File: src/rtl/config_byte_packer.sv
// Packs a received byte stream into 32-bit big-endian words and tracks session activity.
// Optional CFG_PACKER_REALIGN_EN realigns the word boundary on the FAB0_FAB1 sync pattern.
module config_byte_packer #(
    parameter int unsigned IdleTimeout      = 4096,
    parameter int unsigned IdleCounterWidth = 13
) (
    input  logic        CLK,
    input  logic        Reset,
    input  logic [7:0]  RxData,
    input  logic        RxValid,
    output logic [31:0] WriteData,
    output logic        WriteStrobe,
    output logic        ComActive,
    output logic [1:0]  ByteIndex
);

    typedef enum logic {StIdle, StActive} state_e;

    localparam logic [IdleCounterWidth-1:0] ExpireCount = IdleCounterWidth'(IdleTimeout - 1);

    state_e                      state_q;
    logic [31:0]                 asm_q;
    logic [IdleCounterWidth-1:0] idle_cnt_q;
    logic [31:0]                 shifted;
    logic                        word_done;

    assign shifted = {asm_q[23:0], RxData};

`ifdef CFG_PACKER_REALIGN_EN
    localparam logic [31:0] SyncWord = 32'hFAB0_FAB1;
    // A sync match at any byte position closes the word, so it also covers normal completion.
    assign word_done = RxValid && ((ByteIndex == 2'd3) || (shifted == SyncWord));
`else
    assign word_done = RxValid && (ByteIndex == 2'd3);
`endif

    always_ff @(posedge CLK or posedge Reset) begin
        if (Reset) begin
            state_q     <= StIdle;
            asm_q       <= '0;
            idle_cnt_q  <= '0;
            WriteData   <= '0;
            WriteStrobe <= 1'b0;
            ComActive   <= 1'b0;
            ByteIndex   <= 2'd0;
        end else begin
            WriteStrobe <= 1'b0;
            if (RxValid) begin
                // A byte always wins over an expiring idle counter.
                state_q    <= StActive;
                ComActive  <= 1'b1;
                asm_q      <= shifted;
                idle_cnt_q <= '0;
                if (word_done) begin
                    WriteData   <= shifted;
                    WriteStrobe <= 1'b1;
                    ByteIndex   <= 2'd0;
                end else begin
                    ByteIndex <= ByteIndex + 2'd1;
                end
            end else if (state_q == StActive) begin
                if (idle_cnt_q == ExpireCount) begin
                    state_q    <= StIdle;
                    ComActive  <= 1'b0;
                    ByteIndex  <= 2'd0;
                    asm_q      <= '0;
                    idle_cnt_q <= '0;
                end else begin
                    idle_cnt_q <= idle_cnt_q + IdleCounterWidth'(1);
                end
            end
        end
    end

endmodule
File: config.mk
export PLATFORM = asap7
export DESIGN_NAME = config_byte_packer
export DESIGN_NICKNAME = d
export VERILOG_FILES = /design/src/rtl/config_byte_packer.sv
export SDC_FILE = /design/constraint.sdc
export NUM_CORES = 1
export LEC_CHECK = 0
export ABC_CLOCK_PERIOD_IN_PS = 420
export BUFFER_PORTS_ARGS = -buffer_cell BUFx2_ASAP7_75t_R
export CORE_MARGIN = 1
export CORE_UTILIZATION = 40
export CORNER = BC
export CTS_BUF_LIST = BUFx8_ASAP7_75t_R
export DETAILED_ROUTE_END_ITERATION = 7
export REMOVE_ABC_BUFFERS = 1
export SYNTH_ARGS = -nofsm -noshare
export SYNTH_HDL_FRONTEND = slang
export SYNTH_SLANG_ARGS = --single-unit
File: constraint.sdc
# times in ps, capacitances in fF
create_clock -name CLK -period 420 [get_ports CLK]
set_input_delay 21 -clock CLK [delete_from_list [all_inputs] [get_ports CLK]]
set_output_delay 21 -clock CLK [all_outputs]
set_load 1 [all_outputs]
==> reports/metrics.csv, run 1 <==
stage;metric;value;unit
power_and_ir_drop;Max IR drop VDD;6.71;mV
status;outcome;complete, no violations;
global_route;vias in the first global route;2812;
final_layout;Final nets;444;
global_route;GR Overflow Total;0;
logic_synthesis;synthesized area;48.3;um2
cts;Clock Sinks;74;
sta;worst setup margin;184;ps
logic_synthesis;Syn Area/Cell;0.157;um2
placement;post-place setup slack;166;ps
worst_hold_path;worst hold path class;in2reg;
routing;via/cell ratio;5.76;
logic_synthesis;yosys warns;1;
power_and_ir_drop;Pleak;25.0;nW
sta;Max Fclk;4.23;GHz
setup_path;Setup Crit Path Kind;reg2reg;
final_layout;P&R area growth vs syn;21.5;%
sta;Worst Skew;2.24;ps
global_route;largest net degree at the start of global routing;75;
sta;Worst slew margin;28.3;%
logic_synthesis;Gate Count Post-Synth;308;
setup_path;crit path max-delay cell type;INVx2;
floorplan;Die Area;169;um2
cts;root buf cell;BUFx8;
floorplan;I/O Pins;47;
sta;setup TNS;0;ps
floorplan;Die Ht;13.0;um
setup_path;Bufs and invs on worst path;2;
setup_path;delay-heaviest family, CP;buffers and inverters;
cts;Clock Tree Buf Depth;2;
logic_synthesis;FFs w/ async S/R, synth;100;%
sta;fin crit share;56.2;%
cts;Worst-path clk slew;11;ps
logic_synthesis;top cells by area, synth;DFFASRHQNx1 (58%), OA21x2 (6.8%), AO22x2 (5.4%);
final_layout;cell area after layout;58.7;um2
setup_path;CP peak stage delay;57;ps
sta;max-slew violations;0;
global_route;first-pass GRT wire length;1280;um
routing;DRC;0;
flow_run;number of max-cap violations;0;
floorplan;Starting Density;40.8;%
cts;CTS tree;built;
logic_synthesis;#FFs+latches synth;74;
routing;final WL;772;um
setup_path;crit end category;register;
floorplan;Die W;13.0;um
sta;Final Hold Fails;0;
sta;final setup violating endpoints;0;
placement;dpl cell area;56.1;um2
final_layout;share of cells above drive strength 1;33.0;%
setup_path;WP data arrival;262;ps
final_layout;diode count;0;
logic_synthesis;area leader, netlist;DFFASRHQNx1;
cts;Post CTS Setup Buffer Count;0;
floorplan;placement row count;40;
sta;RSZ-0062 raised after global routing;no;
routing;Avg WL per Cell;1.49;um
sta;Final Hold Slack;7.54;ps
cts;Num CTS Buffers;9;
setup_path;worst endpoint required time;446;ps
routing;Pre-antenna DRT Iters;2;
global_route;GRT Util Overall;6.02;%
placement;number of port buffers;46;
routing;post-route ant nets;0;
placement;final RePlAce weighted congestion;0.519;
cts;CTS HTree Levels;3;
floorplan;Core ar.;118;um2
routing;via count;2978;
sta;post-layout minimum cycle time;236;ps
setup_path;CP cell instances;OR3x2, INVx2, BUFx3, OA21x2;
logic_synthesis;ys flop type;DFFASRHQNx1;
routing;initial DRC count;80;
logic_synthesis;top-area cell type share of the netlist area;58.0;%
logic_synthesis;register area share after synthesis;58.0;%
sta;actual slew at the worst max-slew pin;230;ps
placement;placed wire-length estimate;506;um
logic_synthesis;Unique masters post-synth;27;
power_and_ir_drop;Pwr per Cell Area;13900;nW/um2
cts;worst skew pair latency;40;ps
setup_path;maximum fanout along the worst path;39;
final_layout;most frequent cells in the layout;DFFASRHQNx1 (74), TIEHIx1 (74), INVx1 (59);
setup_path;crit path launch type;register;
final_layout;Util after Layout;49.6;%
==> stage by stage <==
step	power [W]	instances
after floorplan	0.000529	366
after global routing	0.000848	517
after CTS	0.000824	517
after global placement	0.000618	494
after detailed placement	0.000620	494
final	0.000816	517
==> flip-flops by register name, indices dropped and copies added, names as in the netlist <==
| signal | count |
|---|---|
| ByteIndex | 2 |
| state_q | 1 |
| WriteData | 32 |
| idle_cnt_q | 13 |
| asm_q | 24 |
| WriteStrobe | 1 |
| ComActive | 1 |
==> report_power, final <==
group / internal, W / total [W] / switching (W)
Clock: 0.000111 / 0.000203 / 0.0000919
Sequential: 0.000332 / 0.000362 / 0.0000302
Combinational: 0.000138 / 0.000251 / 0.000113
Total: 0.000581 / 0.000816 / 0.000235
==> metal layers <==
layer	GRT usage, %	wire [um]	vias to the layer above
M3	12.1	386	114
M1	-	-	1147
M6	0	0	0
M2	12.8	300	1673
M4	2.01	51	44
M7	0	0	-
M5	2.82	33	0
==> worst reg2reg max path: cells and delay by family, from the launching register on <==
family | cells | stage delay [ps]
buf+inv | 2 | 106
compound gates | 1 | 25
simple gates | 1 | 40
flops | 1 | 51
==> path summary, 6_finish.rpt <==
check	slack, ps	from	to	cells after the start
worst min register to register	44	idle_cnt_q[5]$_DFFE_PP0P_	idle_cnt_q[5]$_DFFE_PP0P_	1
max in group asynchronous	343	Reset	asm_q[22]$_DFFE_PP0P_	2
min in group asynchronous	38	Reset	asm_q[17]$_DFFE_PP0P_	2
worst max-delay path	184	ByteIndex[1]$_DFFE_PP0P_	WriteData[8]$_DFFE_PP0P_	4
worst min-delay path	8	RxData[2]	asm_q[2]$_DFFE_PP0P_	3
worst max register to register	184	ByteIndex[1]$_DFFE_PP0P_	WriteData[8]$_DFFE_PP0P_	4
==> timing repair <==
action,in CTS,in global routing
endpoints found under the hold margin,8,0
hold buffers,8,0
resized for setup,0,0
==> cell usage after synthesis, types with 2 or more instances <==
library cell,number
DFFASRHQNx1,74
INVx1,58
OA21x2,32
NAND2x1,27
NOR2x1,27
AO22x2,18
BUFx2,11
OR2x2,10
AND3x1,9
AO22x1,6
AND2x2,5
OR3x1,4
OR4x1,4
AO21x1,3
OAI21x1,3
XOR2x2,3
BUFx3,2
BUFx6f,2
OR3x2,2
==> area by class of cell <==
cell class	count	area, um2
clock buffer	10	1.75
clock inverter	5	0.277
fill	630	59.6
inverter	59	2.61
multi-input combinational	159	16.4
sequential	74	28.1
tap	80	2.33
tie	74	3.24
timing repair buffer	56	4.11
==> logic make-up (layout without fill, tap and decap cells) <==
| kind of cell | Yosys count | after routing | share of synthesized area, % |
|---|---|---|---|
| flip-flops | 74 | 74 | 58.0 |
| AO/OA/AOI/OAI | 65 | 65 | 16.0 |
| AND/OR/NAND/NOR | 90 | 90 | 16.6 |
| buffers and inverters | 74 | 130 | 7.99 |
| XOR/XNOR | 4 | 4 | 1.33 |
| other | 1 | 74 | 0.0905 |
Note: power is estimated with default switching activity, not from simulation.
==> run 2: changes to the inputs <==
ABC_CLOCK_PERIOD_IN_PS = 250   (was 420)
clock period = 250 ps   (was 420 ps; I/O delays follow)
==> run 2 against run 1 <==
  * Clock power increased by 74%
  * Power is 70% higher
  * Clock-buffer cell count is the same
  * Fmax rose by 12%
  * Utilization grew 0.90 points
  * Clock skew is 0.35 ps higher
  * Sequential share of layout area down 0.85 points
  * Sequential cell count unchanged
  * Cell count grew 2.3%
  * Wire length increased by 1.7%
  * Critical endpoint is now WriteData[22]$_DFFE_PP0P_
  * Largest cell class unchanged
==> reports/metrics.csv, run 2 (synthesis results as in run 1) <==
stage;metric;value;unit;change
setup_path;R2R setup slack;39;ps;-145 ps
sta;max-slew violations;0;;unchanged
placement;post-place setup slack;54.0;ps;-112 ps
global_route;vias in the first global route;2943;;+4.7%
floorplan;Die Area;169;um2;unchanged
routing;Pre-antenna DRT Iters;3;;+1
sta;setup TNS;0;ps;unchanged
placement;# placed instances;496;;+0.40%
sta;worst setup margin;39.2;ps;-145 ps
cts;Clock Tree Buf Depth;2;;unchanged
power_and_ir_drop;P_sw;0.000406;W;+73%
setup_path;delay-heaviest family, CP;flip-flops;;
final_layout;max reg flops;32;;unchanged
final_layout;share of cells above drive strength 1;35.0;%;+2.0 points
final_layout;P&R area growth vs syn;23.7;%;
global_route;GR Overflow Total;0;;unchanged
routing;via/cell ratio;5.68;;-1.4%
final_layout;Final Non-Filler Cells;529;;+2.3%
power_and_ir_drop;power share of the sequential group;43.7;%;-0.6 points
global_route;first-pass GRT wire length;1350;um;+5.7%
cts;root buf cell;BUFx8;;
sta;Worst slew margin;64.3;%;+36 points
cts;Worst-path clk slew;12;ps;about the same
power_and_ir_drop;Pwr per Cell Area;23200;nW/um2;+67%
status;outcome;complete, no violations;;
setup_path;crit path max-delay cell type;DFFASRHQNx1;;
sta;fin crit share;84.3;%;+28 points
sta;post-layout minimum cycle time;211;ps;-25.4 ps
global_route;GRT Util Overall;6.30;%;+0.28 points
setup_path;crit end category;register;;
setup_path;maximum fanout along the worst path;48;;+23%
sta;Final Hold Fails;0;;unchanged
routing;WL M4;58;um;+14%
sta;Max Fclk;4.74;GHz;+12%
final_layout;Final nets;455;;+2.5%
setup_path;R2R Path End;WriteData[22]$_DFFE_PP0P_;;
routing;Avg WL per Cell;1.48;um;-0.62%
cts;Num CTS Buffers;9;;unchanged
floorplan;Core ar.;118;um2;unchanged
cts;Post CTS Setup Buffer Count;0;;unchanged
sta;RSZ-0062 raised after global routing;no;;
power_and_ir_drop;Max IR drop VDD;10.0;mV;+49%
setup_path;WP data arrival;237;ps;-25 ps
sta;Worst Skew;2.59;ps;+0.346 ps
power_and_ir_drop;Pleak;25.8;nW;+3.1%
placement;placed wire-length estimate;534;um;+5.7%
floorplan;Die Ht;13.0;um;unchanged
setup_path;Stages on worst setup path;4;;unchanged
setup_path;Bufs and invs on worst path;2;;unchanged
global_route;largest net degree at the start of global routing;56;;-25%
cts;worst skew pair latency;40;ps;about the same
worst_hold_path;worst hold path class;in2async;;
routing;initial DRC count;103;;+29%
routing;WL M2;311;um;+3.7%
routing;post-route ant nets;0;;unchanged
setup_path;CP peak stage delay;51;ps;-6 ps
routing;via count;3004;;+0.87%
power_and_ir_drop;P_int;0.000981;W;+69%
floorplan;placement row count;40;;unchanged
floorplan;Die W;13.0;um;unchanged
cts;CTS HTree Levels;3;;unchanged
setup_path;worst endpoint required time;276;ps;-170 ps
power_and_ir_drop;Clock Power Share;25.5;%;+0.6 points
floorplan;I/O Pins;47;;unchanged
setup_path;Reg2Reg Launch Point;ByteIndex[1]$_DFFE_PP0P_;;
final_layout;Reg with most FFs;WriteData;;
routing;Top Layer Used;M5;;
floorplan;Starting Density;40.8;%;unchanged
sta;final setup violating endpoints;0;;unchanged
routing;M3 WL;383;um;-0.78%
flow_run;number of max-cap violations;0;;unchanged
cts;Clock Sinks;74;;unchanged
routing;final WL;785;um;+1.7%
final_layout;diode count;0;;unchanged
routing;DRC;0;;unchanged
setup_path;Setup crit end;WriteData[22]$_DFFE_PP0P_;;
power_and_ir_drop;Comb pwr share;30.8;%;about the same
final_layout;biggest regs;WriteData x32, asm_q x24, idle_cnt_q x13;;
power_and_ir_drop;sw frac;29.3;%;+0.46 points
placement;final RePlAce weighted congestion;0.521;;+0.54%
setup_path;Setup Crit Path Kind;reg2reg;;
sta;actual slew at the worst max-slew pin;114;ps;-115 ps
final_layout;most frequent cells in the layout;DFFASRHQNx1 (74), TIEHIx1 (74), BUFx2 (63);;
setup_path;crit path launch type;register;;
setup_path;CP cell instances;OR3x2, INVx2, BUFx6f, OA21x2;;
setup_path;Setup crit start;ByteIndex[1]$_DFFE_PP0P_;;
setup_path;Reg2Reg Depth;4;;unchanged
final_layout;Util after Layout;50.5;%;+0.90 points
placement;number of port buffers;46;;unchanged
cts;CTS resizes;0;;unchanged
cts;CTS tree;built;;
cts;Hold Buf Count CTS;17;;+9
run 2: changes by cell type in the layout (fill, tap and decap cells not counted), sizes merged:
cell  before  now
BUF       66   77
INV       64   65
run 2: power by group through the flow:
stage                     combinational [W]  clock, W  sequential [W]
after floorplan                    0.000276         0        0.000613
after global placement             0.000425         0        0.000615
after detailed placement           0.000427         0        0.000616
after CTS                          0.000434  0.000360        0.000607
after global routing               0.000457  0.000373        0.000613
final                              0.000427  0.000354        0.000607
run 2: how the worst min path moves through the flow:
stage	from	end	slack, ps	cells after the start
after floorplan	RxValid	idle_cnt_q[5]$_DFFE_PP0P_	7	1
after global routing	Reset	WriteData[17]$_DFFE_PP0P_	7	3
after detailed placement	RxData[0]	asm_q[0]$_DFFE_PP0P_	29	2
after CTS	Reset	WriteData[17]$_DFFE_PP0P_	4	3
after global placement	RxData[0]	asm_q[0]$_DFFE_PP0P_	29	2
final	Reset	WriteData[17]$_DFFE_PP0P_	4	3
run 2: per-stage QoR:
step	total power (W)	cell area (um2)	hold slack, ps
final	0.00139	59.8	3.96
after global routing	0.00144	59.8	6.88
after floorplan	0.000889	50.3	7.08
after CTS	0.00140	59.8	4.30
after global placement	0.00104	56.4	29.4
after detailed placement	0.00104	56.4	29.3
run 2: per-layer routing:
layer / up-vias / global-route usage (%)
M1: 1170 / -
M2: 1679 / 13.9
M3: 114 / 12.3
M4: 41 / 2.32
M5: 0 / 2.57
M6: 0 / 0
M7: - / 0
run 2: final cells by class:
class | instances | area (um2)
clock buffers | 10 | 1.75
clock inverters | 6 | 0.394
fillers | 650 | 58.6
inverters | 59 | 2.61
multi-input cells | 159 | 16.4
flip-flops and latches | 74 | 28.1
well taps | 80 | 2.33
tie cells | 74 | 3.24
repair buffers | 67 | 5.06
run 2: worst register-to-register path, stage by stage (launching register included):
cell	delay, ps
DFFASRHQNx1	51
OR3x2	40
INVx2	23
BUFx6f	28
OA21x2	56
==> run 3: changes to the inputs <==
ABC_AREA = 1   (was not set)
ABC_CLOCK_PERIOD_IN_PS = 170   (was 250)
clock period = 170 ps   (was 250 ps; I/O delays follow)
==> run 3 against run 2 <==
  * Clock-buffer cell count unchanged
  * Die area rose by 2.0%
  * Largest cell class unchanged
  * Fmax rose by 28%
==> reports/metrics.csv, run 3 <==
stage;metric;value;unit;change
status;outcome;complete, no violations;;
routing;initial DRC count;66;;-36%
logic_synthesis;Unique masters post-synth;21;;-22%
cts;worst skew pair latency;40;ps;about the same
power_and_ir_drop;Max IR drop VDD;12.6;mV;+26%
global_route;largest net degree at the start of global routing;63;;+13%
logic_synthesis;largest family of logic cells by synthesized area;simple AND/OR/NAND/NOR gates;;
worst_hold_path;worst hold path class;in2async;;
sta;Max Fclk;6.06;GHz;+28%
final_layout;share of cells above drive strength 1;23.3;%;-12 points
final_layout;diode count;0;;unchanged
sta;Worst slew margin;65.8;%;+1.5 points
final_layout;P&R area growth vs syn;28.3;%;
final_layout;biggest regs;WriteData x32, asm_q x24, idle_cnt_q x13;;
routing;Pre-antenna DRT Iters;2;;-1
logic_synthesis;Compound-Gate Fraction of Synth Area;16.0;%;+0.071 points
setup_path;crit path max-delay cell type;DFFASRHQNx1;;
logic_synthesis;area leader, netlist;DFFASRHQNx1;;
setup_path;R2R setup slack;5;ps;-34 ps
cts;CTS tree;built;;
cts;Clock Sinks;74;;unchanged
logic_synthesis;Syn Area/Cell;0.150;um2;-4.4%
routing;via/cell ratio;5.49;;-3.3%
sta;actual slew at the worst max-slew pin;109;ps;-4.83 ps
final_layout;Reg with most FFs;WriteData;;
logic_synthesis;ys flop type;DFFASRHQNx1;;
final_layout;Util after Layout;53.1;%;+2.6 points
final_layout;Final nets;503;;+11%
setup_path;worst endpoint required time;196;ps;-80 ps
sta;fin crit share;97.1;%;+13 points
logic_synthesis;register area share after synthesis;56.7;%;-1.4 points
sta;worst setup margin;4.92;ps;-34.3 ps
power_and_ir_drop;Pleak;27.0;nW;+4.7%
final_layout;most frequent cells in the layout;DFFASRHQNx1 (74), TIEHIx1 (74), BUFx2 (64);;
final_layout;max reg flops;32;;unchanged
cts;Worst-path clk slew;13;ps;about the same
placement;number of port buffers;46;;unchanged
sta;Worst Skew;2.41;ps;-0.181 ps
routing;Avg WL per Cell;1.44;um;-2.7%
logic_synthesis;Gate Count Post-Synth;330;;+7.1%
setup_path;crit-path most repeated cell;NAND2x1;;
sta;Final Hold Fails;0;;unchanged
cts;root buf cell;BUFx8;;
sta;max-slew violations;0;;unchanged
sta;Final Hold Slack;1.27;ps;-2.69 ps
setup_path;CP cell instances;BUFx3, INVx1, NAND2x1, NOR2x1, NAND3x1, NAND2x1, AOI21x1;;
placement;final RePlAce weighted congestion;0.567;;+8.8%
routing;via count;3168;;+5.5%
setup_path;CP peak stage delay;51;ps;about the same
logic_synthesis;top-area cell type share of the netlist area;56.7;%;-1.4 points
floorplan;Die Ht;13.1;um;+1.0%
logic_synthesis;top cells by area, synth;DFFASRHQNx1 (57%), NOR2x1 (9.2%), OAI21x1 (7.5%);;
floorplan;placement row count;40;;unchanged
floorplan;Starting Density;41.4;%;+0.57 points
placement;post-place setup slack;3.29;ps;-50.7 ps
cts;CTS HTree Levels;3;;unchanged
routing;DRC;0;;unchanged
logic_synthesis;top-count cell post-synth;DFFASRHQNx1;;
logic_synthesis;xor/xnor cell area share of the yosys netlist;0;%;-1.3 points
logic_synthesis;FFs w/ async S/R, synth;100;%;unchanged
global_route;GR Overflow Total;0;;unchanged
logic_synthesis;synthesized area;49.5;um2;+2.4%
floorplan;Die W;13.1;um;+1.0%
placement;placed wire-length estimate;602;um;+13%
setup_path;Setup Crit Path Kind;reg2reg;;
setup_path;crit path launch type;register;;
global_route;first-pass GRT wire length;1420;um;+5.0%
cts;Num CTS Buffers;9;;unchanged
sta;post-layout minimum cycle time;165;ps;-45.7 ps
setup_path;crit end category;register;;
logic_synthesis;post-synthesis simple-gate area fraction;18.9;%;+2.4 points
logic_synthesis;yosys warns;1;;unchanged
sta;final setup violating endpoints;0;;unchanged
logic_synthesis;Adder-Cell Fraction of Synth Area;0;%;unchanged
flow_run;number of max-cap violations;0;;unchanged
global_route;vias in the first global route;3120;;+6.0%
cts;Clock Tree Buf Depth;2;;unchanged
floorplan;Die Area;172;um2;+2.0%
sta;setup TNS;0;ps;unchanged
logic_synthesis;#FFs+latches synth;74;;unchanged
final_layout;fill count;674;;+3.7%
routing;post-route ant nets;0;;unchanged
floorplan;Core ar.;120;um2;+0.98%
setup_path;WP data arrival;191;ps;-46 ps
floorplan;I/O Pins;47;;unchanged
global_route;GRT Util Overall;6.22;%;-0.076 points
power_and_ir_drop;Pwr per Cell Area;30600;nW/um2;+32%
routing;final WL;833;um;+6.1%
logic_synthesis;Post-synth top cells;DFFASRHQNx1 (74), INVx1 (61), NOR2x1 (52);;
power_and_ir_drop;Power Total;0.00194;W;+40%
setup_path;maximum fanout along the worst path;3;;-94%
## run 3: stage by stage
| stage | instances | area (um2) |
|---|---|---|
| floorplan | 390 | 51.4 |
| global placement | 540 | 59.5 |
| detailed placement | 540 | 59.5 |
| CTS | 574 | 63.0 |
| global route | 577 | 63.5 |
| finish | 577 | 63.5 |
## run 3: worst max-delay path: cells and delay by family (launching register included)
family | cells | cell delay [ps]
flops | 1 | 51
simple gates | 4 | 64
compound gates | 1 | 10
buf+inv | 2 | 25
## run 3: layer usage
| metal | up-vias | wire length, um | track usage [%] |
|---|---|---|---|
| M6 | 0 | 0 | 0 |
| M3 | 112 | 417 | 12.7 |
| M4 | 38 | 46 | 1.81 |
| M1 | 1255 | - | - |
| M2 | 1763 | 331 | 13.2 |
| M7 | - | 0 | 0 |
| M5 | 0 | 37 | 2.87 |
## run 3: cell families (layout without fill, tap and decap cells)
logic type / count (synthesis) / count (layout)
AND/OR/NAND/NOR: 101 / 101
flip-flops: 74 / 74
other: 1 / 74
buffers and inverters: 77 / 171
AO/OA/AOI/OAI: 77 / 77
## run 3: final timing paths
kind / from / to / depth (start not counted)
max in group asynchronous: Reset / WriteData[13]$_DFFE_PP0P_ / 5
min in group CLK: RxValid / idle_cnt_q[0]$_DFFE_PP0P_ / 3
min reg2reg: asm_q[3]$_DFFE_PP0P_ / asm_q[3]$_DFFE_PP0P_ / 1
min: Reset / idle_cnt_q[0]$_DFFE_PP0P_ / 4
max: idle_cnt_q[2]$_DFFE_PP0P_ / idle_cnt_q[8]$_DFFE_PP0P_ / 7
max reg2reg: idle_cnt_q[2]$_DFFE_PP0P_ / idle_cnt_q[8]$_DFFE_PP0P_ / 7
## run 3: where the power goes
| part | internal (W) | total (W) | switching [W] |
|---|---|---|---|
| Combinational | 0.000287 | 0.000554 | 0.000267 |
| Clock | 0.000285 | 0.000538 | 0.000253 |
| Sequential | 0.000742 | 0.000848 | 0.000105 |
| Total | 0.00131 | 0.00194 | 0.000625 |
## run 3: repair_timing
action	CTS	global route
hold buffers	18	0
setup buffers	0	3
setup endpoints to repair	0	8
resized for setup	0	3
hold endpoints to repair	28	0
## run 3: cell type report
class	count	area [um2]	share of cell area [%]
well taps	80	2.33	3.67
multi-input cells	178	17.4	27.5
tie cells	74	3.24	5.10
flip-flops and latches	74	28.1	44.2
repair buffers	91	7.32	11.5
clock buffers	10	1.75	2.76
clock inverters	6	0.481	0.758
inverters	64	2.87	4.52
